`src/rtl/instr_encoder.sv`:
```
// instr_encoder: packs LDUR/STUR/CBZ requests into 32-bit LEGv8 words and
// streams them to instruction memory with a wrapping byte address.
// Requests whose immediate does not fit the instruction field, and requests
// with the reserved op, put the block into a sticky error state. It leaves
// that state only on err_clr or on reset.
module instr_encoder #(
    parameter int unsigned DEPTH = 64,
    parameter logic [63:0] BASE  = 64'h0
) (
    input  logic        clk,
    input  logic        reset,
    input  logic        in_valid,
    output logic        in_ready,
    input  logic [1:0]  in_op,
    input  logic [4:0]  in_rt,
    input  logic [4:0]  in_rn,
    input  logic [63:0] in_imm,
    output logic        out_valid,
    input  logic        out_ready,
    output logic [31:0] out_instr,
    output logic [63:0] out_addr,
    output logic        err,
    output logic [1:0]  err_code,
    input  logic        err_clr,
    output logic [31:0] count
);

    typedef enum logic [1:0] {
        IDLE = 2'b00,
        EMIT = 2'b01,
        ERR  = 2'b10
    } state_t;

    // First byte address past the imem window; out_addr wraps when it gets here.
    localparam logic [63:0] WRAP_ADDR = BASE + (64'(DEPTH) * 64'd4);

    // Field packing. Only the low immediate bits land in the word; the range
    // check makes sure the dropped upper bits are pure sign extension.
    function automatic logic [31:0] encode(input logic [1:0]  op,
                                           input logic [4:0]  rt,
                                           input logic [4:0]  rn,
                                           input logic [63:0] imm);
        logic [31:0] word;
        case (op)
            2'b00:   word = {11'h7C2, imm[8:0], 2'b00, rn, rt};
            2'b01:   word = {11'h7C0, imm[8:0], 2'b00, rn, rt};
            2'b10:   word = {8'hB4, imm[18:0], rt};
            default: word = 32'h0000_0000;
        endcase
        return word;
    endfunction

    // True when the immediate survives the round trip through the sign extender.
    function automatic logic imm_fits(input logic [1:0] op, input logic [63:0] imm);
        logic fits;
        case (op)
            2'b00, 2'b01: fits = (imm[63:8] == {56{imm[8]}});
            2'b10:        fits = (imm[63:18] == {46{imm[18]}});
            default:      fits = 1'b0;
        endcase
        return fits;
    endfunction

    state_t      state_r;
    state_t      next_state_s;
    logic        accept_s;
    logic        out_hs_s;
    logic        op_rsv_s;
    logic        legal_s;
    logic [63:0] addr_inc_s;
    logic [63:0] addr_next_s;

    assign accept_s   = in_valid & in_ready;
    assign out_hs_s   = (state_r == EMIT) & out_ready;
    assign op_rsv_s   = (in_op == 2'b11);
    assign legal_s    = ~op_rsv_s & imm_fits(in_op, in_imm);
    assign addr_inc_s = out_addr + 64'd4;
    assign out_valid  = (state_r == EMIT);

    // Wrap the next address back to BASE at the end of the imem window.
    always_comb begin
        if (addr_inc_s == WRAP_ADDR) begin
            addr_next_s = BASE;
        end else begin
            addr_next_s = addr_inc_s;
        end
    end

    // State register.
    always_ff @(posedge clk or negedge reset) begin
        if (!reset) begin
            state_r <= IDLE;
        end else begin
            state_r <= next_state_s;
        end
    end

    // Next-state logic; in EMIT an accepted request implies a handshake, so no bubble.
    always_comb begin
        next_state_s = state_r;
        case (state_r)
            IDLE: begin
                if (accept_s) begin
                    next_state_s = legal_s ? EMIT : ERR;
                end else begin
                    next_state_s = IDLE;
                end
            end
            EMIT: begin
                if (accept_s) begin
                    next_state_s = legal_s ? EMIT : ERR;
                end else if (out_hs_s) begin
                    next_state_s = IDLE;
                end else begin
                    next_state_s = EMIT;
                end
            end
            ERR: begin
                if (err_clr) begin
                    next_state_s = IDLE;
                end else begin
                    next_state_s = ERR;
                end
            end
            default: next_state_s = IDLE;
        endcase
    end

    // Upstream ready: held low during reset and in ERR, and follows the sink while a word is held.
    always_comb begin
        in_ready = 1'b0;
        if (!reset) begin
            in_ready = 1'b0;
        end else begin
            case (state_r)
                IDLE:    in_ready = 1'b1;
                EMIT:    in_ready = out_ready;
                ERR:     in_ready = 1'b0;
                default: in_ready = 1'b0;
            endcase
        end
    end

    // Datapath registers: the encoded word, the imem address, the emitted count and the sticky error.
    always_ff @(posedge clk or negedge reset) begin
        if (!reset) begin
            out_instr <= 32'h0000_0000;
            out_addr  <= BASE;
            count     <= 32'd0;
            err       <= 1'b0;
            err_code  <= 2'b00;
        end else begin
            if (accept_s && legal_s) begin
                out_instr <= encode(in_op, in_rt, in_rn, in_imm);
            end
            if (out_hs_s) begin
                out_addr <= addr_next_s;
                count    <= count + 32'd1;
            end
            if (accept_s && !legal_s) begin
                err      <= 1'b1;
                err_code <= op_rsv_s ? 2'b10 : 2'b01;
            end else if ((state_r == ERR) && err_clr) begin
                err      <= 1'b0;
                err_code <= 2'b00;
            end
        end
    end

endmodule

```
`config.mk`:
```
export PLATFORM = asap7
export DESIGN_NAME = instr_encoder
export DESIGN_NICKNAME = d
export VERILOG_FILES = /design/src/rtl/instr_encoder.sv
export SDC_FILE = /design/constraint.sdc
export NUM_CORES = 1
export LEC_CHECK = 0
export ABC_CLOCK_PERIOD_IN_PS = 384
export BUFFER_PORTS_ARGS = -buffer_cell BUFx4_ASAP7_75t_R
export CAP_MARGIN = 20
export CELL_PAD_IN_SITES_DETAIL_PLACEMENT = 0
export CELL_PAD_IN_SITES_GLOBAL_PLACEMENT = 1
export CORE_MARGIN = 2
export CORE_UTILIZATION = 39
export CORNER = TC
export DETAILED_ROUTE_END_ITERATION = 10
export GPL_ROUTABILITY_DRIVEN = 1
export PLACE_DENSITY = 0.8
export SLEW_MARGIN = 0
export SYNTH_ARGS = -nofsm -noshare
export SYNTH_HDL_FRONTEND = slang
export SYNTH_SLANG_ARGS = --single-unit
```
`constraint.sdc`:
```
# times in ps, capacitances in fF
create_clock -name clk -period 384 [get_ports clk]
set_input_delay 76.8 -clock clk [delete_from_list [all_inputs] [get_ports clk]]
set_output_delay 76.8 -clock clk [all_outputs]
set_load 3 [all_outputs]
```
**Word-level counts from Yosys, hierarchy flattened**

Cells that the tools add are included.

- Output and inout port bits: 133
- Latch bits: 0
- Logic and storage cells: 44
- Bits of input ports: 81
- Memory bits (writable): 0
- Flip-flop bits (word level): 133
- ROM bits: 0
- Memories: 0

- Divide/modulo/power cells: 0
- Reductions and logical operators: 8
- Bitwise gates (word level): 4
- Mux-type cells: 16
- Shift operators: 0
- Equal/unequal tests: 8
- Order comparisons: 0
- $mul: 0
- Add/sub/neg operators: 2

Operators by type and width:

| kind | count |
|---|---|
| 32-bit case mux with 3 select lines | 1 |
| 64-bit by 3-bit adder with 64-bit output, second input constant | 1 |
| 64-bit by 9-bit == test with 1-bit output, second input constant | 1 |
| 64-bit 2-to-1 mux | 1 |
| 55-bit == test | 1 |
| 45-bit == test | 1 |
| 32-bit by 1-bit adder with 32-bit output, second input constant | 1 |
| 2-bit 2-to-1 mux | 7 |
| 2-bit == test, second input constant | 3 |
| 2-bit case mux with 3 select lines | 1 |
| 2-bit by 1-bit == test with 1-bit output, second input constant | 2 |
| 2-bit zero test | 2 |
| 1-bit 2-to-1 mux | 4 |
| 1-bit case mux with 2 select lines | 2 |
| 1-bit bitwise AND | 3 |
| 1-bit logical AND | 3 |
| 2-bit nonzero test | 1 |
| 2-bit OR reduction | 1 |
| 1-bit zero test | 1 |
| 1-bit inverter | 1 |

**Longest topological paths before layout**

- Depth in word-level cells: 7
- Gate-level depth with buffers: 10

**Least setup slack after synthesis**

Ideal clock, no wire load.

- Path type: register -> register
- Start: register count[0]
- End: register count[31]
- Cell stages (with the launch flop): 9
- Slack: -46.2 ps
- Arrival time: 421.6 ps
- Path buffers: 0
- Cell sequence: DFFASRHQNx1 OR2x2 OR5x1 OR5x1 OR5x1 OR5x1 OR4x1 NOR2x1 XNOR2x2

- Longest elaborated chain between the ends: 1

RTL lines:

| item | RTL line | RTL |
|---|---|---|
| start, declared | 25 | `output logic [31:0] count` |
| start signal, assigned | 158 | `count <= count + 32'd1;` |
| 32-bit by 1-bit adder with 32-bit output | 158 |  |

No other way between the ends.
A chain may end at the register's enable or synchronous reset.

**Worst setup path in the final report**

Same ends and word-level chain as after synthesis.

==> results.json <==
{
  "viasPerCell": 6.757,
  "cts.sinks": 126,
  "drtIter0Drc": 185,
  "synth_common_cells": "138 x INVx1, 126 x DFFASRHQNx1, 65 x XNOR2x2",
  "die_x_um": 20.91,
  "route.m4.wl_um": 434,
  "gr-usage-m2": 0.1807,
  "slew_headroom": 0.3748,
  "cp_data_arrival_time_ps": 461,
  "ys_ff_latch": 126,
  "start_util": 0.3953,
  "stdcell_count": 1394,
  "gr-max-usage-layer": "M2",
  "wl_m3_um": 1356,
  "setup_ws_ps": -12.31,
  "grt.m3_usage": 0.1537,
  "intPower_w": 0.0006456,
  "core_area_um2": 282.0,
  "firstDrtPassIters": 4,
  "failed_checks": "setup timing",
  "ioPinCount": 214,
  "nNetsFinal": 1338,
  "clk_pin_slew_worst_paths_ps": 17,
  "area_growth_syn_to_layout_pct": 41.23,
  "ys_seq_area_frac": 0.4284,
  "power_w": 0.0009434,
  "drive_above_1_share": 0.4102,
  "crit_type": "reg2reg",
  "grt_max_degree": 63,
  "synth_cell_types": 33,
  "maxCapViolations": 0,
  "cp.required_ps": 449,
  "antenna_left": 0,
  "swShare": 0.3155,
  "finalCriticalPeriod_ps": 396.3,
  "clk_latency_ps": 86,
  "die_y_um": 20.91,
  "row_count": 62,
  "gr-usage-m4": 0.05517,
  "p_comb_frac": 0.211,
  "grt-ovfl-total": 0,
  "vias": 9419,
  "grt_usage": 0.08462,
  "wirelength_um": 3066,
  "yosysTopAreaCell": "DFFASRHQNx1",
  "dp_cells": 1344,
  "seq_power_share": 0.346,
  "critPathMaxFanout": 2,
  "wl_m2_um": 1120,
  "synth_top_area_share": 0.4284,
  "avgSynthCellArea_um2": 0.1388,
  "synthFlopType": "DFFASRHQNx1",
  "cts_root_buffer": "BUFx4",
  "portBuffers": 209,
  "p_switching_w": 0.0002977,
  "slew_viol_final": 0,
  "clkPwrFrac": 0.442,
  "critPathCaptureType": "register",
  "synth_cells": 803,
  "hold_viol": 0,
  "synth_area_leaders": "DFFASRHQNx1 43%, XNOR2x2 9.4%, INVx1 5.4%",
  "h-tree-depth": 4,
  "clockBufferDepth": 2,
  "worst_slew_pin_slew_ps": 200.1,
  "setup_viol": 6,
  "diodes": 0,
  "clock.fmax_mhz": 2523,
  "synth_most_common_cell": "INVx1",
  "dp.final_hpwl_um": 2491,
  "hold_path.class": "in2async",
  "synth_area_um2": 111.5,
  "status": "finished with violations",
  "yosysWarnings": 1,
  "cts_tree": "built",
  "r2r_start": "count[0]",
  "critPathLaunchType": "register",
  "grt_pass1_vias": 8932,
  "ir_drop_mv": 2.538,
  "drc": 0,
  "grt_pass1_wl_um": 4699,
  "skew_ps": 6.413,
  "ys_async_sr_fraction": 1.000,
  "period_share": 1.032,
  "power.density_mw_per_mm2": 5991,
  "cts_buffers": 17,
  "die-area_um2": 437.1,
  "wl_per_cell_um": 2.199,
  "crit_start": "count[0]",
  "leakage_nw": 137.3,
  "gp_congestion": 0.5674,
  "rsz0062_at_grt": "yes"
}
## layout make-up
| class | instances | area (µm²) |
|---|---|---|
| clock buffers | 20 | 3.980 |
| clock inverters | 12 | 1.618 |
| fillers | 1618 | 124.6 |
| inverters | 138 | 6.036 |
| multi-input cells | 501 | 55.00 |
| flip-flops and latches | 126 | 47.76 |
| well taps | 124 | 3.616 |
| tie cells | 130 | 5.686 |
| repair buffers | 343 | 33.77 |
## timing repair
action / in CTS / in global routing
pin swaps: 10 / 12
endpoints found under the hold margin: 6 / 0
setup endpoints to repair: 9 / 13
resized for setup: 2 / 1
setup buffers: 13 / 4
cloned: 0 / 0
hold buffers: 1 / 0
## sequential cells by signal, summed over array words and instances, names as in the netlist
name       count
count         32
err            1
err_code       2
out_addr      62
out_instr     27
state_r        2
## per-stage QoR
step | hold slack, ps | area (µm²) | util | setup slack [ps] | setup TNS [ps]
6_report | 3.815 | 157.5 | 0.5583 | -12.31 | -52.00
3_5_place_dp | 57.46 | 150.2 | 0.5326 | -47.00 | -291.6
3_3_place_gp | 56.47 | 150.2 | 0.5326 | -42.68 | -246.0
4_1_cts | 3.083 | 157.1 | 0.5570 | -16.70 | -62.97
2_1_floorplan | 55.03 | 117.3 | - | -35.52 | -94.66
5_1_grt | 0.1028 | 157.5 | 0.5583 | -24.20 | -141.0
## power by group through the flow
stage / logic [W] / registers, W / clock network [W]
after floorplan: 0.0000925 / 0.000338 / 0
after global placement: 0.000198 / 0.000333 / 0
after detailed placement: 0.000199 / 0.000333 / 0
after CTS: 0.000200 / 0.000327 / 0.000422
after global routing: 0.000210 / 0.000328 / 0.000435
final: 0.000199 / 0.000327 / 0.000417
## worst max-delay path, stage by stage (launching register included)
cell and delay, ps:
DFFASRHQNx1 61, OR2x2 28, OR5x1 50, OR5x1 54, OR5x1 51, OR5x1 45
OR4x1 47, NOR2x1 15, XNOR2x2 24
## cells by family after synthesis
logic type | Yosys count | share of synthesized area
and+or+nand+nor | 283 | 0.2439
buffers and inverters | 174 | 0.07768
AOI/OAI and AO/OA | 153 | 0.1557
DFF | 126 | 0.4284
xor gates and xnor gates | 65 | 0.09350
other | 2 | 0.0007846
## routing by layer
layer / vias up / share of wire
M2: 5142 / 0.37
M4: 128 / 0.14
M6: 0 / 0
M7: - / 0
M5: 0 / 0.051
M1: 3539 / -
M3: 610 / 0.44
## path summary, 6_finish.rpt
check / to / slack [ps] / cells past startpoint
max: count[31] / -12 / 8
min: out_addr[36] / 4 / 2
max reg2reg: count[31] / -12 / 8
min reg2reg: err / 56 / 1
max in group asynchronous: out_instr[20] / 252 / 3
min in group clk: state_r[1] / 22 / 3
## cell usage in the layout (no fill, tap or decap), drive strengths merged, types with 16 or more instances in the layout
| master | netlist | layout |
|---|---|---|
| BUF | 36 | 363 |
| INV | 138 | 148 |
| DFFASRHQN | 126 | 126 |
| TIEHI | 1 | 126 |
| XNOR2 | 65 | 65 |
| OR4 | 56 | 56 |
| OR3 | 50 | 50 |
| NOR2 | 44 | 44 |
| AO21 | 41 | 41 |
| OA21 | 31 | 31 |
| AOI21 | 29 | 29 |
| OR2 | 23 | 23 |
| AND3 | 22 | 22 |
| OR5 | 22 | 22 |
| OAI21 | 20 | 20 |
| AND2 | 19 | 19 |
| AND4 | 16 | 16 |
Note: power is estimated with default switching activity, not from simulation.
